This design was run with modified .lib files in place of the original ASAP7 PDK's. Gate delays, capacitances and power were changed (see the excerpt below), so these are not the results of the original ASAP7. The PDK's .lef, .gds and wire RC files are unchanged.

===== config.mk =====
export PLATFORM = asap7
export DESIGN_NAME = mem_slave
export DESIGN_NICKNAME = d
export VERILOG_FILES = /design/src/rtl/mem_pkg.sv /design/src/rtl/mem_array.sv /design/src/rtl/mem_slave.sv
export SDC_FILE = /design/constraint.sdc
export NUM_CORES = 1
export LEC_CHECK = 0
export CAP_MARGIN = 30
export CORE_ASPECT_RATIO = 0.7
export CORE_UTILIZATION = 64
export CORNER = WC
export DETAILED_ROUTE_END_ITERATION = 6
export DONT_BUFFER_PORTS = 1
export PLACE_DENSITY_LB_ADDON = 0.05
export SLEW_MARGIN = 20
export SYNTH_ARGS = -nofsm -noshare
export SYNTH_HDL_FRONTEND = slang
export SYNTH_HIERARCHICAL = 1
export SYNTH_MINIMUM_KEEP_SIZE = 0
export SYNTH_SLANG_ARGS = --single-unit
export WC_NLDM_LIB_FILES = /design/modified/asap7sc7p5t_AO_RVT_SS_nldm_211120.lib /design/modified/asap7sc7p5t_INVBUF_RVT_SS_nldm_220122.lib /design/modified/asap7sc7p5t_OA_RVT_SS_nldm_211120.lib /design/modified/asap7sc7p5t_SIMPLE_RVT_SS_nldm_211120.lib /design/modified/asap7sc7p5t_SEQ_RVT_SS_nldm_220123.lib

===== constraint.sdc =====
# times in ps, capacitances in fF
create_clock -name clk -period 830 [get_ports clk]
set_input_delay 124.5 -clock clk [delete_from_list [all_inputs] [get_ports clk]]
set_output_delay 124.5 -clock clk [all_outputs]
set_load 3 [all_outputs]

===== src/rtl/mem_pkg.sv =====
// Shared types and default sizing for the memory slave.
package mem_pkg;

  localparam int unsigned DefWidth     = 8;
  localparam int unsigned DefAddrWidth = 4;

  // Handshake FSM states.
  typedef enum logic [1:0] {
    StIdle,
    StBusy,
    StAck
  } state_e;

endpackage


===== src/rtl/mem_array.sv =====
// Word storage: one write port, one registered read port, asynchronous clear.
module mem_array import mem_pkg::*; #(
  parameter int unsigned WIDTH      = DefWidth,
  parameter int unsigned ADDR_WIDTH = DefAddrWidth
) (
  input  logic                  clk,
  input  logic                  res,
  input  logic                  we,
  input  logic [ADDR_WIDTH-1:0] waddr,
  input  logic [WIDTH-1:0]      wdata,
  input  logic                  re,
  input  logic [ADDR_WIDTH-1:0] raddr,
  output logic [WIDTH-1:0]      rdata
);

  localparam int unsigned DEPTH = 2 ** ADDR_WIDTH;

  logic [WIDTH-1:0] mem_q [DEPTH];
  logic [WIDTH-1:0] rdata_q;

  // Write port; reset wipes every word.
  always_ff @(posedge clk or negedge res) begin
    if (!res) begin
      for (int i = 0; i < DEPTH; i++) begin
        mem_q[i] <= '0;
      end
    end else if (we) begin
      mem_q[waddr] <= wdata;
    end
  end

  // Registered read port; holds its value until the next read.
  always_ff @(posedge clk or negedge res) begin
    if (!res) begin
      rdata_q <= '0;
    end else if (re) begin
      rdata_q <= mem_q[raddr];
    end
  end

  assign rdata = rdata_q;

endmodule


===== src/rtl/mem_slave.sv =====
// Valid/ready memory slave with a fixed number of wait states per transfer.
module mem_slave import mem_pkg::*; #(
  parameter int unsigned WIDTH       = DefWidth,
  parameter int unsigned ADDR_WIDTH  = DefAddrWidth,
  parameter int unsigned WAIT_CYCLES = 2
) (
  input  logic                  clk,
  input  logic                  res,
  input  logic                  valid,
  input  logic                  wr_rd,
  input  logic [ADDR_WIDTH-1:0] addr,
  input  logic [WIDTH-1:0]      wdata,
  output logic                  ready,
  output logic [WIDTH-1:0]      rdata,
  output logic                  busy,
  output logic                  prot_err
);

  localparam logic [3:0] WaitCnt = 4'(WAIT_CYCLES);

  state_e                  state_q;
  logic [3:0]              cnt_q;
  logic                    wr_q;
  logic [ADDR_WIDTH-1:0]   addr_q;
  logic [WIDTH-1:0]        wdata_q;
  logic                    ready_q;
  logic                    prot_err_q;
  logic                    commit;

  // Memory access happens on the same edge that enters ACK.
  assign commit = (state_q == StBusy) && (cnt_q == 4'd0);

  mem_array #(
    .WIDTH      (WIDTH),
    .ADDR_WIDTH (ADDR_WIDTH)
  ) u_mem_array (
    .clk   (clk),
    .res   (res),
    .we    (commit & wr_q),
    .waddr (addr_q),
    .wdata (wdata_q),
    .re    (commit & ~wr_q),
    .raddr (addr_q),
    .rdata (rdata)
  );

  // Handshake FSM: latch command, count wait states, pulse ready for one cycle.
  always_ff @(posedge clk or negedge res) begin
    if (!res) begin
      state_q    <= StIdle;
      cnt_q      <= 4'd0;
      wr_q       <= 1'b0;
      addr_q     <= '0;
      wdata_q    <= '0;
      ready_q    <= 1'b0;
      prot_err_q <= 1'b0;
    end else begin
      ready_q    <= 1'b0;
      prot_err_q <= 1'b0;
      unique case (state_q)
        StIdle: begin
          if (valid) begin
            wr_q    <= wr_rd;
            addr_q  <= addr;
            wdata_q <= wdata;
            cnt_q   <= WaitCnt;
            state_q <= StBusy;
          end
        end
        StBusy: begin
          // Master dropped valid before seeing ready; flag it but finish the transfer.
          if (!valid) begin
            prot_err_q <= 1'b1;
          end
          if (cnt_q != 4'd0) begin
            cnt_q <= cnt_q - 4'd1;
          end else begin
            state_q <= StAck;
            ready_q <= 1'b1;
          end
        end
        // ACK never accepts, which enforces a dead cycle between transfers.
        StAck: begin
          state_q <= StIdle;
        end
        default: begin
          state_q <= StIdle;
        end
      endcase
    end
  end

  assign ready    = ready_q;
  assign prot_err = prot_err_q;
  assign busy     = (state_q != StIdle);

endmodule


===== asap7_excerpts/config.mk =====
# Excerpt of asap7/config.mk
# A value set with ?= is a default, which the design's own settings replace.
export DONT_USE_CELLS          = *x1p*_ASAP7* *xp*_ASAP7*
export DONT_USE_CELLS          += SDF* ICG*
export IO_PLACER_H             ?= M4
export IO_PLACER_V             ?= M5
export PLACE_DENSITY ?= 0.60
export MIN_ROUTING_LAYER       ?= M2
export MIN_CLK_ROUTING_LAYER   ?= M4
export MAX_ROUTING_LAYER       ?= M7

===== asap7_excerpts/tech.lef =====
# Excerpt of asap7/lef/asap7_tech_1x_201209.lef
LAYER M2
  TYPE ROUTING ;
  DIRECTION HORIZONTAL ;
  WIDTH 0.018 ;
  PITCH 0.045 0.036 ;
END M2
LAYER M3
  TYPE ROUTING ;
  DIRECTION VERTICAL ;
  PITCH 0.036 ;
  WIDTH 0.018 ;
END M3
LAYER M4
  TYPE ROUTING ;
  DIRECTION HORIZONTAL ;
  PITCH 0.048 ;
  WIDTH 0.024 ;
END M4
LAYER M5
  TYPE ROUTING ;
  DIRECTION VERTICAL ;
  PITCH 0.048 ;
  WIDTH 0.024 ;
END M5
LAYER M6
  TYPE ROUTING ;
  DIRECTION HORIZONTAL ;
  PITCH 0.064 ;
  WIDTH 0.032 ;
END M6
LAYER M7
  TYPE ROUTING ;
  DIRECTION VERTICAL ;
  PITCH 0.064 ;
  WIDTH 0.032 ;
  TYPE ROUTING ;
  DIRECTION VERTICAL ;
END M7
# Excerpt of asap7/lef/asap7sc7p5t_28_R_1x_220121a.lef
SITE asap7sc7p5t
  CLASS CORE ;
  SIZE 0.054 BY 0.270 ;
END asap7sc7p5t

===== asap7_excerpts/setRC.tcl =====
# Excerpt of asap7/setRC.tcl
# Resistance in kohm and capacitance in fF, per um of wire. Final timing uses extracted values instead.
set_layer_rc -layer M2 -resistance 4.62311E-02 -capacitance 1.84542E-01
set_layer_rc -layer M3 -resistance 3.63251E-02 -capacitance 1.53955E-01
set_layer_rc -layer M4 -resistance 2.03083E-02 -capacitance 1.89434E-01
set_layer_rc -layer M5 -resistance 1.93005E-02 -capacitance 1.71593E-01
set_layer_rc -layer M6 -resistance 1.18619E-02 -capacitance 1.76146E-01
set_layer_rc -layer M7 -resistance 1.25311E-02 -capacitance 1.47030E-01
set_wire_rc -signal -resistance 3.23151E-02 -capacitance 1.73323E-01
set_wire_rc -clock -resistance 5.13971E-02 -capacitance 1.44549E-01

===== asap7_excerpts/modified/cells.lib =====
/* modified .lib: these are not the original PDK's values */
/* An excerpt, not the whole library; the values are the modified ones that the flow read. Cells:
   for some kinds of gate, the type with the most instances after synthesis of run 1. Some cells of
   the worst setup path after synthesis of run 1 are included. Some of that path's arcs have their
   delay table, with only the index points near the path's slews and loads. Where several tables fit
   an arc's edges, the slowest sets its delay; tables that set no delay on this path are left out.
   The other tables are samples, cut to their first index points. All files have the units and
   conditions of the first. Everything else is left out. */
/* /design/modified/asap7sc7p5t_AO_RVT_SS_nldm_211120.lib (modified) */
library (asap7sc7p5t_AO_RVT_SS_nldm_211120) {
  delay_model : table_lookup;
  capacitive_load_unit (1,ff);
  leakage_power_unit : "1pW";
  time_unit : "1ps";
  voltage_unit : "1V";
  input_threshold_pct_fall : 50;
  input_threshold_pct_rise : 50;
  nom_voltage : 0.63;
  output_threshold_pct_fall : 50;
  output_threshold_pct_rise : 50;
  slew_lower_threshold_pct_fall : 10;
  slew_lower_threshold_pct_rise : 10;
  slew_upper_threshold_pct_fall : 90;
  slew_upper_threshold_pct_rise : 90;
  lu_table_template (delay_template_7x7_x1) {
    variable_1 : input_net_transition;
    variable_2 : total_output_net_capacitance;
  }
  power_lut_template (power_template_7x7_x1) {
    variable_1 : input_transition_time;
    variable_2 : total_output_net_capacitance;
  }
  cell (AO21x1_ASAP7_75t_R) {
    area : 0.08748;
    leakage_power () {
      value : 670.139;
    }
    pin (Y) {
      direction : output;
      function : "(A1 * A2) + (B)";
      timing () {
        related_pin : "A1";
        timing_sense : positive_unate;
        timing_type : combinational;
        cell_rise (delay_template_7x7_x1) {
          index_1 ("5, 10, 20");
          index_2 ("0.72, 1.44");
          values ( \
            "27.474, 33.3203", \
            "28.88, 34.7297", \
            "31.5992, 37.4108" \
          );
        }
      }
      internal_power () {
        related_pin : "B";
        when : "(!A1 * !A2)";
        rise_power (power_template_7x7_x1) {
          index_1 ("5, 10");
          index_2 ("0.72, 1.44");
          values ( \
            "0.0503661, 0.0520184", \
            "0.0489072, 0.0506234" \
          );
        }
      }
    }
    pin (A1) {
      direction : input;
      capacitance : 0.601972;
    }
    pin (A2) {
      direction : input;
      capacitance : 0.618055;
    }
    pin (B) {
      direction : input;
      capacitance : 0.619095;
    }
  }
}
/* /design/modified/asap7sc7p5t_INVBUF_RVT_SS_nldm_220122.lib (modified) */
library (asap7sc7p5t_INVBUF_RVT_SS_nldm_211120) {
  lu_table_template (delay_template_7x7_x1) {
    variable_1 : input_net_transition;
    variable_2 : total_output_net_capacitance;
  }
  cell (BUFx2_ASAP7_75t_R) {
    area : 0.0729;
    leakage_power () {
      value : 999.527;
    }
    pin (Y) {
      direction : output;
      function : "A";
      timing () {
        related_pin : "A";
        timing_sense : positive_unate;
        timing_type : combinational;
        cell_fall (delay_template_7x7_x1) {
          index_1 ("20, 40, 80, 160");
          index_2 ("5.76, 11.52");
          values ( \
            "76.4521, 100.815", \
            "88.224, 112.335", \
            "107.894, 132.39", \
            "133.882, 159.009" \
          );
        }
      }
    }
    pin (A) {
      direction : input;
      capacitance : 0.39507;
    }
  }
  cell (INVx1_ASAP7_75t_R) {
    area : 0.04374;
    leakage_power () {
      value : 311.15;
    }
    pin (Y) {
      direction : output;
      function : "!A";
      timing () {
        related_pin : "A";
        timing_sense : negative_unate;
        timing_type : combinational;
        cell_fall (delay_template_7x7_x1) {
          index_1 ("20, 40, 80");
          index_2 ("0.72, 1.44");
          values ( \
            "15.4527, 20.0253", \
            "20.837, 27.2989", \
            "28.1005, 37.4157" \
          );
        }
      }
    }
    pin (A) {
      direction : input;
      capacitance : 0.44565;
    }
  }
}
/* /design/modified/asap7sc7p5t_OA_RVT_SS_nldm_211120.lib (modified) */
library (asap7sc7p5t_OA_RVT_SS_nldm_211120) {
  lu_table_template (delay_template_7x7_x1) {
    variable_1 : input_net_transition;
    variable_2 : total_output_net_capacitance;
  }
  cell (OA21x2_ASAP7_75t_R) {
    area : 0.10206;
    leakage_power () {
      value : 2071.41;
    }
    pin (Y) {
      direction : output;
      function : "(A1 * B) + (A2 * B)";
      timing () {
        related_pin : "B";
        timing_sense : positive_unate;
        timing_type : combinational;
        when : "(A1 * !A2)";
        cell_rise (delay_template_7x7_x1) {
          index_1 ("20, 40");
          index_2 ("1.44, 2.88, 5.76");
          values ( \
            "52.1522, 60.7271, 75.7251", \
            "59.4775, 68.0473, 83.0428" \
          );
        }
      }
    }
    pin (A1) {
      direction : input;
      capacitance : 0.528395;
    }
    pin (A2) {
      direction : input;
      capacitance : 0.559212;
    }
    pin (B) {
      direction : input;
      capacitance : 0.547556;
    }
  }
}
/* /design/modified/asap7sc7p5t_SIMPLE_RVT_SS_nldm_211120.lib (modified) */
library (asap7sc7p5t_SIMPLE_RVT_SS_nldm_211120) {
  lu_table_template (delay_template_7x7_x1) {
    variable_1 : input_net_transition;
    variable_2 : total_output_net_capacitance;
  }
  power_lut_template (power_template_7x7_x1) {
    variable_1 : input_transition_time;
    variable_2 : total_output_net_capacitance;
  }
  cell (AND2x2_ASAP7_75t_R) {
    area : 0.08748;
    leakage_power () {
      value : 1626.09;
    }
    pin (Y) {
      direction : output;
      function : "(A * B)";
    }
    pin (A) {
      direction : input;
      capacitance : 0.456446;
    }
    pin (B) {
      direction : input;
      capacitance : 0.500196;
    }
  }
  cell (AND3x1_ASAP7_75t_R) {
    area : 0.08748;
    pin (Y) {
      direction : output;
      function : "(A * B * C)";
      timing () {
        related_pin : "B";
        timing_sense : positive_unate;
        timing_type : combinational;
        cell_rise (delay_template_7x7_x1) {
          index_1 ("40, 80, 160");
          index_2 ("0.72, 1.44");
          values ( \
            "42.9208, 48.8804", \
            "50.7177, 56.929", \
            "62.3483, 68.7834" \
          );
        }
      }
    }
    pin (A) {
      direction : input;
      capacitance : 0.559641;
    }
    pin (B) {
      direction : input;
      capacitance : 0.521356;
    }
    pin (C) {
      direction : input;
      capacitance : 0.52055;
    }
  }
  cell (NAND2x1_ASAP7_75t_R) {
    area : 0.08748;
    leakage_power () {
      value : 571.144;
    }
    pin (Y) {
      direction : output;
      function : "(!A) + (!B)";
      timing () {
        related_pin : "B";
        timing_sense : negative_unate;
        timing_type : combinational;
        cell_rise (delay_template_7x7_x1) {
          index_1 ("40, 80, 160");
          index_2 ("0.72, 1.44, 2.88");
          values ( \
            "27.7266, 35.2652, 47.067", \
            "36.9277, 47.1746, 63.1506", \
            "49.5263, 63.6908, 85.84" \
          );
        }
      }
      internal_power () {
        related_pin : "B";
        rise_power (power_template_7x7_x1) {
          index_1 ("5, 10");
          index_2 ("0.72, 1.44, 2.88");
          values ( \
            "0.0990938, 0.102193, 0.104448", \
            "0.095024, 0.098905, 0.101593" \
          );
        }
      }
    }
    pin (A) {
      direction : input;
      capacitance : 0.897152;
    }
    pin (B) {
      direction : input;
      capacitance : 0.896711;
    }
  }
  cell (NOR2x1_ASAP7_75t_R) {
    area : 0.08748;
    leakage_power () {
      value : 676.265;
    }
    pin (Y) {
      direction : output;
      function : "(!A * !B)";
      timing () {
        related_pin : "A";
        timing_sense : negative_unate;
        timing_type : combinational;
        cell_rise (delay_template_7x7_x1) {
          index_1 ("5, 10");
          index_2 ("0.72, 1.44");
          values ( \
            "25.3794, 33.8425", \
            "28.3498, 36.8757" \
          );
        }
      }
    }
    pin (A) {
      direction : input;
      capacitance : 0.789772;
    }
    pin (B) {
      direction : input;
      capacitance : 0.802749;
    }
  }
  cell (OR3x1_ASAP7_75t_R) {
    area : 0.08748;
    pin (Y) {
      direction : output;
      function : "(A) + (B) + (C)";
      timing () {
        related_pin : "B";
        timing_sense : positive_unate;
        timing_type : combinational;
        cell_fall (delay_template_7x7_x1) {
          index_1 ("5, 10, 20, 40");
          index_2 ("1.44, 2.88, 5.76");
          values ( \
            "51.2768, 60.9367, 77.5106", \
            "52.4642, 62.1194, 78.7081", \
            "54.7192, 64.3795, 80.9733", \
            "59.3918, 69.0111, 85.6224" \
          );
        }
      }
    }
    pin (A) {
      direction : input;
      capacitance : 0.488769;
    }
    pin (B) {
      direction : input;
      capacitance : 0.454704;
    }
    pin (C) {
      direction : input;
      capacitance : 0.455167;
    }
  }
  cell (OR4x1_ASAP7_75t_R) {
    area : 0.10206;
    leakage_power () {
      value : 826.36;
    }
    pin (Y) {
      direction : output;
      function : "(A) + (B) + (C) + (D)";
    }
    pin (A) {
      direction : input;
      capacitance : 0.493049;
    }
    pin (B) {
      direction : input;
      capacitance : 0.453793;
    }
    pin (C) {
      direction : input;
      capacitance : 0.450209;
    }
    pin (D) {
      direction : input;
      capacitance : 0.467202;
    }
  }
  cell (TIEHIx1_ASAP7_75t_R) {
    area : 0.04374;
    leakage_power () {
      value : 0.620686;
    }
    pin (H) {
      direction : output;
      function : "1";
    }
  }
  cell (XOR2x2_ASAP7_75t_R) {
    area : 0.16038;
    leakage_power () {
      value : 1909.09;
    }
    pin (Y) {
      direction : output;
      function : "(A * !B) + (!A * B)";
      timing () {
        related_pin : "A";
        timing_sense : positive_unate;
        timing_type : combinational;
        when : "!B";
        cell_rise (delay_template_7x7_x1) {
          index_1 ("5, 10, 20");
          index_2 ("1.44, 2.88, 5.76");
          values ( \
            "59.9337, 71.0115, 90.0985", \
            "62.5764, 73.6306, 92.7041", \
            "67.1289, 78.1827, 97.2255" \
          );
        }
      }
    }
    pin (A) {
      direction : input;
      capacitance : 0.847255;
    }
    pin (B) {
      direction : input;
      capacitance : 0.901156;
    }
  }
}
/* /design/modified/asap7sc7p5t_SEQ_RVT_SS_nldm_220123.lib (modified) */
library (asap7sc7p5t_SEQ_RVT_SS_nldm_220123) {
  lu_table_template (delay_template_7x7) {
    variable_1 : input_net_transition;
    variable_2 : total_output_net_capacitance;
  }
  power_lut_template (passive_power_template_7x1) {
    variable_1 : input_transition_time;
  }
  cell (DFFASRHQNx1_ASAP7_75t_R) {
    area : 0.37908;
    leakage_power () {
      value : 1801.98;
    }
    pin (QN) {
      direction : output;
      function : "IQN";
      timing () {
        related_pin : "CLK";
        timing_sense : non_unate;
        timing_type : rising_edge;
        cell_fall (delay_template_7x7) {
          index_1 ("5, 10");
          index_2 ("0.72, 1.44");
          values ( \
            "77.9349, 87.0074", \
            "79.7121, 88.8051" \
          );
        }
      }
    }
    pin (CLK) {
      direction : input;
      capacitance : 0.438322;
      internal_power () {
        when : "(!D * !RESETN * !SETN * !QN)";
        rise_power (passive_power_template_7x1) {
          index_1 ("5, 10");
          values ( \
            "0.144342, 0.143273" \
          );
        }
      }
    }
    pin (D) {
      direction : input;
      capacitance : 0.533089;
    }
    pin (RESETN) {
      direction : input;
      capacitance : 0.711065;
    }
    pin (SETN) {
      direction : input;
      capacitance : 1.03667;
    }
    ff (IQN,IQNN) {
      clear : "!SETN";
      clocked_on : "CLK";
      next_state : "!D";
      preset : "!RESETN";
    }
  }
}

# results with the modified .lib
# == Word-level counts from Yosys, hierarchy flattened ==
# Cells that the tools add are included.
# word_totals
elab_cells,61
regBits,157
output_inout_bits,11
in_bits,16
# classes
order_cmp,2
eq_ne,4
n_mux,16
n_bitwise,4
reduce_logical,10
n_addsub,1
# op_table
operator,count
128-bit bitwise mux,1
8-bit binary-select mux with 4-bit select,1
8-bit demux with 4-bit select,1
8-bit 2-to-1 mux,3
4-bit 2-to-1 mux,2
4-bit one-hot mux with 2 select lines,1
"5-bit >= comparator, second input constant",1
"5-bit by 1-bit less-than comparator with 1-bit output, second input constant",1
4-bit NOT with 5-bit output,1
4-bit zero test,1
1-bit 2-to-1 mux,4
2-bit 2-to-1 mux,2
"2-bit inequality test, second input constant",2
2-bit one-hot mux with 2 select lines,1
2-bit AND reduction,2
2-bit nonzero test,2
4-bit nonzero test,1
"4-bit by 1-bit subtractor with 4-bit output, second input constant",1
3-bit AND reduction,1
1-bit bitwise AND,2
"2-bit by 1-bit equality test with 1-bit output, second input constant",1
1-bit logical AND,2
2-bit zero test,1
"2-bit by 1-bit inequality test with 1-bit output, second input constant",1
1-bit NOT,1

# == Logic depth before layout (Yosys ltp) ==
# Gate-level depths: netlist of run 1.
# logic_depth
word_depth,6
depth_mapped,13
depth_no_buf,8

# == By module ==
# The synthesis of run 1 kept the hierarchy.
# modules_own_cells
mod,area_per_inst_um2,n_inst,seq_area_each_um2,cells_each
mem_array,104.757,1,51.555,715
mem_slave,15.163,1,7.961,102

# == Worst setup path after synthesis of run 1 ==
# OpenSTA, ideal clock, no wires.
# synth_timing
path_type,flip-flop to flip-flop
startpoint,reg state_q[0]
endpoint,reg u_mem_array/mem_q[121] (netlist bit)
slack_ps,71.1
t_required_ps,794.3
path_stages_with_launch,14
synth_period_minus_slack_ps,758.9
n_path_buf,5
setup_time_ps,35.7
arrival_ps,723.2
path_cell_list,DFFASRHQNx1 > BUFx6f > INVx1 > AND3x1 > BUFx6f > AND2x2 > BUFx3 > INVx1 > OR3x1 > OR3x1 > BUFx3 > BUFx2 > NAND2x1 > OA21x2
# synth_between
elab_chain_cells,3
# synth_lines
item,line,source
"start, declared",mem_slave.sv:21,state_e state_q;
"start signal, assigned",mem_slave.sv:50,state_q <= StIdle;
"start signal, assigned",mem_slave.sv:67,state_q <= StBusy;
"start signal, assigned",mem_slave.sv:78,state_q <= StAck;
2-bit by 1-bit equality test with 1-bit output,mem_slave.sv:31,assign commit = (state_q == StBusy) && (cnt_q == 4'd0);
1-bit logical AND,mem_slave.sv:31,
named net commit,mem_slave.sv:28,logic commit;
1-bit bitwise AND,mem_slave.sv:39,".we (commit & wr_q),"
"end signal, assigned by index",mem_array.sv:28,mem_q[waddr] <= wdata;
"end, declared",mem_array.sv:18,logic [WIDTH-1:0] mem_q [DEPTH];
# The timed path passes the listed nets, and every way through them passes these cells.
# A chain may end at the register's enable or synchronous reset.

# == Worst setup path after layout of run 1 ==
# layout_timing
startpoint,reg state_q[0]
endpoint,reg u_mem_array/mem_q[23] (netlist bit)
# layout_between
elab_chain_cells,3
# layout_lines
item,line
2-bit by 1-bit equality test with 1-bit output,mem_slave.sv:31
1-bit logical AND,mem_slave.sv:31
1-bit bitwise AND,mem_slave.sv:39
# Every way passes these cells.

# == Use of the excerpt's cells after synthesis of run 1 ==
# synth_cells_by_type
lib_cell,count,total_area_um2
DFFASRHQNx1,157,59.516
NAND2x1,137,11.985
AO21x1,106,9.273
OA21x2,68,6.940
NOR2x1,65,5.686
INVx1,63,2.756
AND2x2,34,2.974
BUFx2,29,2.114
OR4x1,11,1.123
AND3x1,9,0.787
OR3x1,8,0.700
TIEHIx1,2,0.087
XOR2x2,1,0.160
other types (21),127,15.819
total,817,119.920

# == Cell delays on the worst setup path before layout of run 1 ==
# OpenSTA, ideal clock, no wires.
# synth_path_start
path_type,flip-flop to flip-flop
launch_clk_at_ps,0.0
# synth_path_arcs
lib_cell,arc,edges,input_transition_ps,load_fF,arc_delay_ps,t_out_ps
DFFASRHQNx1,CLK to QN,rise to fall,0.0,0.87,78.1,78.1
BUFx6f,A to Y,fall to fall,36.0,6.32,64.3,142.4
INVx1,A to Y,fall to rise,30.9,3.74,45.2,187.6
AND3x1,B to Y,rise to rise,68.3,0.87,49.7,237.3
BUFx6f,A to Y,rise to rise,24.0,1.53,43.1,280.4
AND2x2,B to Y,rise to rise,17.6,0.46,28.8,309.2
BUFx3,A to Y,rise to rise,12.4,3.49,49.5,358.7
INVx1,A to Y,rise to fall,38.7,0.45,18.1,376.8
OR3x1,B to Y,fall to fall,17.8,1.82,56.8,433.6
OR3x1,C to Y,fall to fall,31.9,0.46,49.7,483.3
BUFx3,A to Y,fall to fall,17.5,5.78,64.3,547.6
BUFx2,A to Y,fall to fall,44.5,6.26,92.5,640.1
NAND2x1,B to Y,fall to rise,64.4,0.55,31.1,671.2
OA21x2,B to Y,rise to rise,34.3,0.53,52.0,723.2
# synth_path_end
arrival_ps,723.2
t_required_ps,794.3
slack_ps,71.1

# results with the modified .lib
==> results by group, run 1 <==
Run status
  • Status: finished clean

Worst setup path
  • Highest fanout seen on the critical path: 16
  • CP arrival: 948 ps
  • R2R setup slack: roughly 79 ps
  • Req. time, crit path: approximately 1000 ps
  • Reg2reg start: state_q[0]
  • Crit start category: flip-flop
  • Reg2reg end: u_mem_array/mem_q[23]
  • Source of the critical timing path: state_q[0]
  • WS Path Type: flip-flop to flip-flop
  • Crit end category: flip-flop
  • FF-to-FF path depth: 7

Cells and area
  • Nets: 982
  • Util after Layout: 0.726
  • Inserted Diodes: 0
  • Fin cells: 1063
  • Syn-to-layout area delta: 12.0%
  • Share of layout cells above drive strength 1: 0.260

STA
  • Fmax achieved: between 1 and 1.5 GHz
  • RSZ-0062 raised after global routing: false
  • Final Hold Viols: 0
  • Worst-Margin Slew: approximately 240 ps
  • Final Max Slew Viols: 0
  • Worst rel slew slack: 0.239
  • Setup_tns: 0 ps
  • Final WS setup: roughly 79 ps
  • Final setup violation count: 0
  • Final worst path period share: 0.904
  • Post-layout min period: about 750 ps
  • Setup Skew: 13.7 ps
  • Fin Hold WS: between 15 and 20 ps

Die
  • Die span in y: between 10 and 15 um
  • Area of the core: ~180 sq um
  • IO Pins: 27
  • Die W: about 18 um
  • Row cnt: 42
  • Die area: approximately 250 sq um
  • Initial core utilization: 0.648

Routing
  • WL per Instance: ~2.2 um
  • Iteration-0 DRC Markers: 296
  • Routed Antenna Nets: 0
  • Routed WL: around 2300 um
  • 1st-pass router iterations: 4
  • Residual DRC: 0
  • DR vias: roughly 7900
  • Via-to-Cell Ratio: 7.46

Hold path
  • Worst Hold Class: primary input to flip-flop
  • Hold path cells: 3
  • Hold path start: wdata[3]
  • Worst Hold Path EP: wdata_q[3]

Yosys
  • Area contributors post-synth: DFFASRHQNx1 50%, NAND2x1 10%, AO21x1 7.7%
  • Sequential-to-total area share from yosys stat: 0.496
  • Syn_area_per_cell: 0.147 sq um
  • Cell variety after synth: 34
  • Syn Inst Count: ~800
  • Synth Cell Area: approximately 120 sq um
  • Cell accounting for the most synthesized area: DFFASRHQNx1
  • Top cell type's share of synthesized area: 0.496
  • Synth Register Bits: 157
  • Yosys warning count: 33

GRT
  • First-pass GRT wire length: roughly 3600 um
  • Overflow after GRT: 0
  • Largest net degree at the start of global routing: ~160
  • Gr usage total: 0.115
  • Vias in the first global route: about 6800

Clocking
  • Reg clk slew, reported paths: approximately 44 ps
  • Total CTS buffers: 17
  • Worst-Skew Late Latency: 209 ps
  • CTS max path bufs: 2
  • TritonCTS clock tree: built
  • # H-tree levels: 4
  • Clock sinks: roughly 160
  • Root Driver: BUFx4

Placement
  • GP Congestion: between 0.5 and 0.6
  • PortBufs: 0
  • Pre-CTS WS: 122 ps
  • Placed cell count: roughly 1000
  • DP HPWL: between 1500 and 2000 um

Pwr
  • Power per standard cell area: 4760 nW/um^2
  • Worst vdd ir: between 3 and 4 mV
  • Leak: around 0.77 uW

Run
  • Max Cap Viol: 0
[synth_stat cells, drive strengths merged]
| library cell | n |
|---|---|
| AND2 | 35 |
| AND3 | 10 |
| AND4 | 6 |
| AND5 | 1 |
| AO21 | 106 |
| AO222 | 3 |
| AO33 | 10 |
| AOI21 | 1 |
| BUF | 80 |
| DFFASRHQN | 157 |
| INV | 67 |
| NAND2 | 137 |
| NAND3 | 1 |
| NOR2 | 66 |
| OA21 | 68 |
| OA211 | 36 |
| OAI21 | 4 |
| OAI22 | 3 |
| OR2 | 4 |
| OR3 | 8 |
| OR4 | 11 |
| TIEHI | 2 |
| XOR2 | 1 |
[critical path, stage by stage (launching register included)]
cell         delay (ps)
DFFASRHQNx1         143
INVx1                80
AND3x1               65
AND2x2               54
AND3x1               96
AND3x1              143
NOR2x1               94
AO21x1               59
[report_power, final]
| part | internal [uW] | switching, uW | leakage (uW) |
|---|---|---|---|
| Combinational | 126 | 176 | 0.569 |
| Clock | 80.0 | 68.2 | 0.0648 |
| Sequential | 149 | 39.8 | 0.139 |
| Total | 354 | 284 | 0.773 |
[final cells by class]
class                      count  area [sq um]
tap                           84          2.45
inverter                      67          3.11
clock buffer                  22          5.09
timing repair buffer          55          6.71
sequential                   157          59.5
multi-input combinational    511          48.8
clock inverter                10          1.84
tie                          157          6.87
fill                         871          50.6
[cells in the final DEF, fill, tap and decap left out, types with 18 or more instances in the layout]
| cell | count |
|---|---|
| DFFASRHQNx1 | 157 |
| TIEHIx1 | 157 |
| NAND2x1 | 137 |
| AO21x1 | 106 |
| OA21x2 | 68 |
| NOR2x1 | 65 |
| INVx1 | 61 |
| OA211x2 | 36 |
| AND2x2 | 34 |
| BUFx2 | 28 |
| BUFx6f | 19 |
| BUFx10 | 18 |
[metal layers]
layer  vias up  global-route usage  routed length (um)
M4          44              0.0247                 305
M1        2818                   -                   -
M5           0              0.0213                  41
M6           0                   0                   0
M7           -                   0                   0
M3         601               0.220                1120
M2        4465               0.303                 861
[worst max path at each step]
stage / to / slack, ps / cells past startpoint
floorplan: u_mem_array/mem_q[121] / 71 / 13
global placement: u_mem_array/mem_q[18] / 140 / 7
detailed placement: u_mem_array/mem_q[23] / 122 / 7
CTS: u_mem_array/mem_q[23] / 92 / 7
global route: u_mem_array/mem_q[23] / 64 / 7
finish: u_mem_array/mem_q[23] / 79 / 7
[registers in the layout, summed over array words and instances (netlist names)]
| signal | count |
|---|---|
| prot_err | 1 |
| u_mem_array/mem_q | 128 |
| wr_q | 1 |
| u_mem_array/rdata | 8 |
| cnt_q | 4 |
| ready | 1 |
| state_q | 2 |
| wdata_q | 8 |
| addr_q | 4 |
[stage by stage]
| stage | cell area (sq um) | total power, uW |
|---|---|---|
| 2_1_floorplan | 127 | 463 |
| 3_3_place_gp | 122 | 475 |
| 3_5_place_dp | 123 | 480 |
| 4_1_cts | 132 | 635 |
| 5_1_grt | 134 | 666 |
| 6_report | 134 | 640 |
[repair_timing]
item,4_1_cts,5_1_grt
endpoints found under the hold margin,173,32
hold buffers,28,2
setup buffers,0,0
[kinds of logic (layout without fill, tap and decap cells)]
family,after synthesis,after routing,share of synthesized area
flops,157,157,0.496
xor+xnor,1,1,0.00134
other cells,2,157,0.000729
simple gates,279,279,0.210
buf+inv,147,154,0.0964
compound gates,231,231,0.195
Note: power is estimated with default switching activity, not from simulation.
==> run 2: changes to the inputs <==
--- a/config.mk
+++ b/config.mk
@@ -5,8 +5,10 @@
 export SDC_FILE = /design/constraint.sdc
 export NUM_CORES = 1
 export LEC_CHECK = 0
+export ABC_AREA = 1
 export CAP_MARGIN = 30
 export CORE_ASPECT_RATIO = 0.7
+export CORE_MARGIN = 2.5
 export CORE_UTILIZATION = 64
 export CORNER = WC
 export DETAILED_ROUTE_END_ITERATION = 6
# results with the modified .lib
==> results by group, run 2 <==
Run status
  • Status: finished clean (unchanged)

Yosys
  • Synth Register Bits: 157 (unchanged)
  • Cell variety after synth: 28 (was 34)
  • Most used DFF post-synth: DFFASRHQNx1 (unchanged)
  • Top cell type's share of synthesized area: 0.462 (was 0.496)
  • Synth async-reset ratio: 1.00 (unchanged)
  • Synth Cell Area: 129 sq um (was 120 sq um)
  • Most frequent cells after synthesis: 157 x DFFASRHQNx1, 143 x AO21x1, 142 x NOR2x1 (was 157 x DFFASRHQNx1, 137 x NAND2x1, 106 x AO21x1)
  • Top-count cell post-synth: DFFASRHQNx1 (unchanged)
  • Cell accounting for the most synthesized area: DFFASRHQNx1 (unchanged)
  • Area contributors post-synth: DFFASRHQNx1 46%, AO21x1 9.7%, NOR2x1 9.6% (was DFFASRHQNx1 50%, NAND2x1 10%, AO21x1 7.7%)
  • Syn_area_per_cell: 0.143 sq um (was 0.147 sq um)
  • Syn Inst Count: 900 (was 817)
  • Yosys warning count: 33 (unchanged)
  • Sequential-to-total area share from yosys stat: 0.462 (was 0.496)

Routing
  • Routed WL: 2580 um (was 2330 um)
  • Iteration-0 DRC Markers: 206 (was 296)
  • Residual DRC: 0 (unchanged)
  • 1st-pass router iterations: 4 (unchanged)
  • DR vias: 8349 (was 7928)
  • Routed Antenna Nets: 0 (unchanged)
  • Via-to-Cell Ratio: 7.20 (was 7.46)
  • WL per Instance: 2.22 um (was 2.19 um)

Cells and area
  • Biggest register: u_mem_array/mem_q (unchanged)
  • Most frequent cells in the layout: 157 x DFFASRHQNx1, 157 x TIEHIx1, 143 x AO21x1, 142 x NOR2x1, 84 x AOI21x1 (was 157 x DFFASRHQNx1, 157 x TIEHIx1, 137 x NAND2x1, 106 x AO21x1, 68 x OA21x2)
  • Syn-to-layout area delta: 11.1% (was 12.0%)
  • Fillers: 968 (was 871)
  • Share of layout cells above drive strength 1: 0.169 (was 0.260)
  • Max FFs per register: 128 (unchanged)
  • Design area: 143 sq um (was 134 sq um)
  • Inserted Diodes: 0 (unchanged)
  • Nets: 1077 (was 982)
  • Util after Layout: 0.730 (was 0.726)

Placement
  • DP HPWL: 1660 um (was 1510 um)
  • PortBufs: 0 (unchanged)
  • GP Congestion: 0.565 (was 0.577)
  • Placed Area: 130 sq um (was 123 sq um)

STA
  • Final Max Slew Viols: 0 (unchanged)
  • Final Hold Viols: 0 (unchanged)
  • Worst rel slew slack: 0.218 (was 0.239)
  • Setup Skew: 15.1 ps (was 13.7 ps)
  • Final worst path period share: 0.830 (was 0.904)
  • Post-layout min period: 689 ps (was 751 ps)
  • Worst-Margin Slew: 250 ps (was 244 ps)
  • Setup_tns: 0 ps (unchanged)
  • Fmax achieved: 1.45 GHz (was 1.33 GHz)
  • Final setup violation count: 0 (unchanged)
  • RSZ-0062 raised after global routing: false (unchanged)

Worst setup path
  • Crit start category: flip-flop (unchanged)
  • CP arrival: 867 ps (was 948 ps)
  • WS Path Type: flip-flop to flip-flop (unchanged)
  • Slowest-stage cell, CP: DFFASRHQNx1 (was AND3x1)
  • CP max stage delay: 108 ps (was 143 ps)
  • Crit-path cells: INVx3, INVx3, BUFx16f, BUFx16f, AND2x2, OR3x1, NAND3x1, NAND2x1, AOI21x1 (was INVx1, AND3x1, AND2x2, AND3x1, AND3x1, NOR2x1, AO21x1)
  • Req. time, crit path: 1008 ps (was 1027 ps)
  • Crit end category: flip-flop (unchanged)
  • Highest fanout seen on the critical path: 37 (was 16)

Die
  • Initial core utilization: 0.657 (was 0.648)
  • Row cnt: 43 (was 42)
  • Die area: 371 sq um (was 247 sq um)
  • Die span in y: 16.9 um (was 13.5 um)
  • Area of the core: 196 sq um (was 185 sq um)
  • Die W: 22.0 um (was 18.4 um)
  • IO Pins: 27 (unchanged)

Pwr
  • Leak: 0.701 uW (was 0.773 uW)
  • Power per standard cell area: 5000 nW/um^2 (was 4760 nW/um^2)
  • Worst vdd ir: 3.06 mV (was 3.10 mV)
  • Pwr Total: 716 uW (was 640 uW)

Clocking
  • Root Driver: BUFx4 (unchanged)
  • # H-tree levels: 4 (unchanged)
  • Total CTS buffers: 17 (unchanged)
  • Clock sinks: 157 (unchanged)
  • TritonCTS clock tree: built (unchanged)
  • CTS max path bufs: 2 (unchanged)
  • Reg clk slew, reported paths: 45 ps (was 44 ps)
  • # Post-CTS Setup Buffers: 0 (unchanged)
  • Worst-Skew Late Latency: 213 ps (was 209 ps)

Run
  • Max Cap Viol: 0 (unchanged)

GRT
  • Largest net degree at the start of global routing: 158 (unchanged)
  • Gr usage total: 0.0847 (was 0.115)
  • Vias in the first global route: 7562 (was 6789)
  • First-pass GRT wire length: 4030 um (was 3630 um)
  • Overflow after GRT: 0 (unchanged)

Hold path
  • Worst Hold Class: primary input to flip-flop (unchanged)
==> run 2: cell types whose count changed after synthesis, sizes merged, moves of 10 or more <==
cell   change
AND3      +16
AO33      -10
OA211     -36
AOI21     +83
NAND3     +18
OR4       -11
NAND2     -60
NOR2      +76
AO21      +37
OR2       +23
OA21      -67
==> run 2: final cells by class <==
| cell class | count | area, sq um | area share |
|---|---|---|---|
| repair buffers | 67 | 7.68 | 0.0537 |
| well taps | 86 | 2.51 | 0.0175 |
| inverters | 75 | 3.51 | 0.0245 |
| tie cells | 157 | 6.87 | 0.0480 |
| clock inverters | 11 | 2.32 | 0.0162 |
| clock buffers | 21 | 4.88 | 0.0341 |
| multi-input cells | 586 | 55.9 | 0.390 |
| flip-flops and latches | 157 | 59.5 | 0.416 |
==> run 2: cell families (layout without fill, tap and decap cells) <==
logic type | count (synthesis) | after routing | synth area share
and+or+nand+nor | 347 | 347 | 0.249
AOI/OAI and AO/OA | 238 | 238 | 0.183
DFF | 157 | 157 | 0.462
buffers and inverters | 155 | 174 | 0.104
other | 2 | 157 | 0.000679
xor gates and xnor gates | 1 | 1 | 0.00124
==> run 2: per-layer routing <==
metal  up-vias  GRT usage  routed length (um)
M6           0          0                   0
M3         613      0.169                1300
M4          47     0.0242                 331
M2        4671      0.205                 903
M1        3018          -                   -
M5           0     0.0147                  46
M7           -          0                   0
==> run 2: what timing repair did <==
action                     in CTS  in global routing
hold endpoints to repair      171                 85
hold buffers                   36                  8
setup endpoints to repair       0                  0
==> run 2: worst max-delay path, delay by kind of cell, from the launching register on <==
| kind | cells | cell delay [ps] |
|---|---|---|
| compound gates | 1 | 24 |
| flops | 1 | 108 |
| buf+inv | 4 | 348 |
| simple gates | 4 | 163 |
==> run 2: metrics by stage <==
stage | hold slack (ps) | setup slack (ps) | cells
floorplan | 78.9 | 268 | 1055
detailed placement | 84.1 | 200 | 1074
global route | 3.09 | 123 | 1160
CTS | 0.925 | 187 | 1142
finish | 16.8 | 141 | 1160
global placement | 82.1 | 213 | 1070
==> run 2: worst paths after layout <==
check,from,endpoint,slack (ps),depth (start not counted)
max,addr_q[0],u_mem_array/rdata[0],141,9
min,valid,prot_err,17,3
max reg2reg,addr_q[0],u_mem_array/rdata[0],141,9
min reg2reg,cnt_q[3],cnt_q[3],85,1
max in group asynchronous,res,u_mem_array/mem_q[21],552,4
min in group asynchronous,res,state_q[1],25,3
==> run 2: report_power, final <==
group | internal, uW | switching [uW] | leakage, uW
registers | 146 | 40.3 | 0.137
clock network | 77.9 | 69.3 | 0.0628
logic | 129 | 253 | 0.501
==> run 3: changes to the inputs <==
--- a/config.mk
+++ b/config.mk
@@ -5,11 +5,11 @@
 export SDC_FILE = /design/constraint.sdc
 export NUM_CORES = 1
 export LEC_CHECK = 0
-export ABC_AREA = 1
+export ABC_AREA = 0
 export CAP_MARGIN = 30
 export CORE_ASPECT_RATIO = 0.7
 export CORE_MARGIN = 2.5
-export CORE_UTILIZATION = 64
+export CORE_UTILIZATION = 57
 export CORNER = WC
 export DETAILED_ROUTE_END_ITERATION = 6
 export DONT_BUFFER_PORTS = 1
==> constraint.sdc (replaced) <==
# times in ps, capacitances in fF
create_clock -name clk -period 580 [get_ports clk]
set_input_delay 87 -clock clk [delete_from_list [all_inputs] [get_ports clk]]
set_output_delay 87 -clock clk [all_outputs]
set_load 3 [all_outputs]
# results with the modified .lib
==> results by group, run 3 (synthesis gave the netlist of run 1 again) <==
Run status
  • Status: finished with violations (was finished clean)
  • Violated checks: negative setup slack

Die
  • IO Pins: 27 (unchanged)
  • Initial core utilization: 0.584 (was 0.657)
  • Area of the core: 205 sq um (was 196 sq um)
  • Row cnt: 44 (was 43)
  • Die span in y: 17.1 um (was 16.9 um)
  • Die W: 22.3 um (was 22.0 um)
  • Die area: 383 sq um (was 371 sq um)

Worst setup path
  • Highest fanout seen on the critical path: 8 (was 37)
  • CP arrival: 758 ps (was 867 ps)
  • Crit path depth: 9 (unchanged)
  • CP max stage delay: 97 ps (was 108 ps)
  • Buf/Inv on CP: 2 (was 4)
  • Crit start category: flip-flop (unchanged)
  • Reg2reg end: u_mem_array/mem_q[27] (was u_mem_array/rdata[0])
  • WS Path Type: flip-flop to flip-flop (unchanged)
  • Req. time, crit path: 753 ps (was 1008 ps)
  • Cell mode on critical path: OR3x1
  • R2R setup slack: -5 ps (was 141 ps)
  • Crit-path cells: AND4x1, AND3x2, AND2x4, INVx3, OR3x1, OR3x1, BUFx6f, NAND2x1, OA21x2 (was INVx3, INVx3, BUFx16f, BUFx16f, AND2x2, OR3x1, NAND3x1, NAND2x1, AOI21x1)
  • Source of the critical timing path: cnt_q[2] (was addr_q[0])
  • Slowest-stage cell, CP: DFFASRHQNx1 (unchanged)
  • Crit-path leading delay family: simple AND/OR/NAND/NOR gates (was buffers and inverters)
  • Crit end category: flip-flop (unchanged)
  • Reg2reg start: cnt_q[2] (was addr_q[0])
  • FF-to-FF path depth: 9 (unchanged)

Pwr
  • Clock power share: 0.212 (was 0.206)
  • Part of the power in registers: 0.287 (was 0.261)
  • Net Sw Frac: 0.437 (was 0.506)
  • Power per standard cell area: 6770 nW/um^2 (was 5000 nW/um^2)
  • Comb pwr share: 0.500 (was 0.534)
  • Leak: 0.838 uW (was 0.701 uW)
  • Int Power: 528 uW (was 353 uW)
  • Worst vdd ir: 2.01 mV (was 3.06 mV)
  • Sw Pwr: 410 uW (was 362 uW)

Cells and area
  • Fillers: 1096 (was 968)
  • Syn-to-layout area delta: 15.6% (was 11.1%)
  • Fin cells: 1098 (was 1160)
  • Biggest register: u_mem_array/mem_q (unchanged)
  • Nets: 1015 (was 1077)
  • Design area: 139 sq um (was 143 sq um)
  • Multi-input gate area: 50.4 sq um (was 55.9 sq um)
  • Share of layout cells above drive strength 1: 0.312 (was 0.169)
  • Inserted Diodes: 0 (unchanged)
  • Most frequent cells in the layout: 157 x DFFASRHQNx1, 157 x TIEHIx1, 125 x NAND2x1, 106 x AO21x1, 68 x OA21x2 (was 157 x DFFASRHQNx1, 157 x TIEHIx1, 143 x AO21x1, 142 x NOR2x1, 84 x AOI21x1)
  • Max FFs per register: 128 (unchanged)
  • Sequential Area: 59.5 sq um (unchanged)

GRT
  • Vias in the first global route: 7067 (was 7562)
  • First-pass GRT wire length: 3820 um (was 4030 um)
  • Largest net degree at the start of global routing: 158 (unchanged)
  • M2 Track Usage GR: 0.193 (was 0.205)
  • Overflow after GRT: 0 (unchanged)
  • M3 usage: 0.143 (was 0.169)
  • M4 usage: 0.0190 (was 0.0242)
  • Gr usage total: 0.0760 (was 0.0847)
  • Busiest layer in global routing: M2 (unchanged)

STA
  • Final setup violation count: 7 (was 0)
  • Final Max Slew Viols: 0 (unchanged)
  • Worst rel slew slack: 0.227 (was 0.218)
  • Setup_tns: -21.7 ps (was 0 ps)
  • Setup Skew: 13.1 ps (was 15.1 ps)
  • RSZ-0062 raised after global routing: true (was false)
  • Fmax achieved: 1.71 GHz (was 1.45 GHz)
  • Final worst path period share: 1.01 (was 0.830)
  • Post-layout min period: 585 ps (was 689 ps)
  • Final WS setup: -5.14 ps (was 141 ps)
  • Final Hold Viols: 0 (unchanged)
  • Worst-Margin Slew: 247 ps (was 250 ps)

Hold path
  • Worst Hold Path EP: cnt_q[0] (was prot_err)
  • Worst Hold Class: primary input to flip-flop (unchanged)
  • Hold path cells: 4 (was 3)
  • Hold path start: valid (unchanged)

Clocking
  • Clock sinks: 157 (unchanged)
  • Total CTS buffers: 17 (unchanged)
  • TritonCTS clock tree: built (unchanged)
  • Root Driver: BUFx4 (unchanged)
  • Worst-Skew Late Latency: 209 ps (was 213 ps)
  • # H-tree levels: 4 (unchanged)
  • Reg clk slew, reported paths: 41 ps (was 45 ps)
  • CTS max path bufs: 2 (unchanged)

Routing
  • Via-to-Cell Ratio: 7.24 (was 7.20)
  • Residual DRC: 0 (unchanged)
  • Routed WL: 2410 um (was 2580 um)
  • WL per Instance: 2.19 um (was 2.22 um)
  • Routed Antenna Nets: 0 (unchanged)
  • 1st-pass router iterations: 4 (unchanged)
  • Iteration-0 DRC Markers: 213 (was 206)
  • DR vias: 7947 (was 8349)

Run
  • Max Cap Viol: 0 (unchanged)

Placement
  • PortBufs: 0 (unchanged)
  • GP Congestion: 0.579 (was 0.565)
  • Placed Area: 128 sq um (was 130 sq um)
  • DP HPWL: 1670 um (was 1660 um)
  • Placed cell count: 1018 (was 1074)
[run 3: cell count changes in the layout (fill, tap and decap cells not counted), sizes merged, moves of 23 or more]
cell   previous run  this run
AO21            143       106
AOI21            84         1
BUF              88       112
NAND2            77       137
NOR2            142        66
OA21              1        68
OA211             0        36
OR2              27         4
[run 3: per-layer routing]
| metal | vias up | part of all wire | wire length, um |
|---|---|---|---|
| M7 | - | 0 | 0 |
| M3 | 566 | 0.48 | 1150 |
| M6 | 0 | 0 | 0 |
| M5 | 0 | 0.018 | 43 |
| M2 | 4451 | 0.39 | 941 |
| M1 | 2883 | - | - |
| M4 | 47 | 0.12 | 278 |
[run 3: worst max path at each step]
stage | end | slack (ps)
floorplan | u_mem_array/mem_q[61] | -97
global placement | u_mem_array/mem_q[126] | 1
detailed placement | u_mem_array/mem_q[92] | -16
CTS | u_mem_array/mem_q[39] | 3
global route | u_mem_array/mem_q[27] | -16
finish | u_mem_array/mem_q[27] | -5
[run 3: power by group through the flow]
stage          Sequential [uW]  Combinational [uW]  Clock, uW
2_1_floorplan              263                 412          0
3_3_place_gp               272                 429          0
3_5_place_dp               272                 446          0
4_1_cts                    269                 465        200
5_1_grt                    274                 496        209
6_report                   270                 470        199
[run 3: tightest hold or removal path, delay by kind of cell]
| family | cells | cell delay, ps |
|---|---|---|
| buffers and inverters | 2 | 89 |
| AND/OR/NAND/NOR | 1 | 59 |
| AO/OA/AOI/OAI | 1 | 29 |
[run 3: area by class of cell]
| cell class | instances | share of cell area |
|---|---|---|
| flip-flops and latches | 157 | 0.429 |
| multi-input cells | 511 | 0.364 |
| repair buffers | 88 | 0.0740 |
| tie cells | 157 | 0.0495 |
| clock buffers | 24 | 0.0380 |
| inverters | 67 | 0.0226 |
| well taps | 88 | 0.0185 |
| clock inverters | 6 | 0.00452 |
[run 3: what timing repair did]
action                     4_1_cts  5_1_grt
setup endpoints to repair       31       29
setup buffers                    1        1
hold endpoints to repair       175       88
hold buffers                    43        3
pin swaps                        0        3
[run 3: stage by stage]
step	hold WS, ps	util	setup WS, ps	power [uW]
3_3_place_gp	65.9	0.615	1.24	701
6_report	30.2	0.675	-5.14	939
2_1_floorplan	59.6	-	-96.9	675
5_1_grt	16.6	0.675	-16.1	979
4_1_cts	4.38	0.667	2.69	934
3_5_place_dp	65.5	0.621	-15.5	718
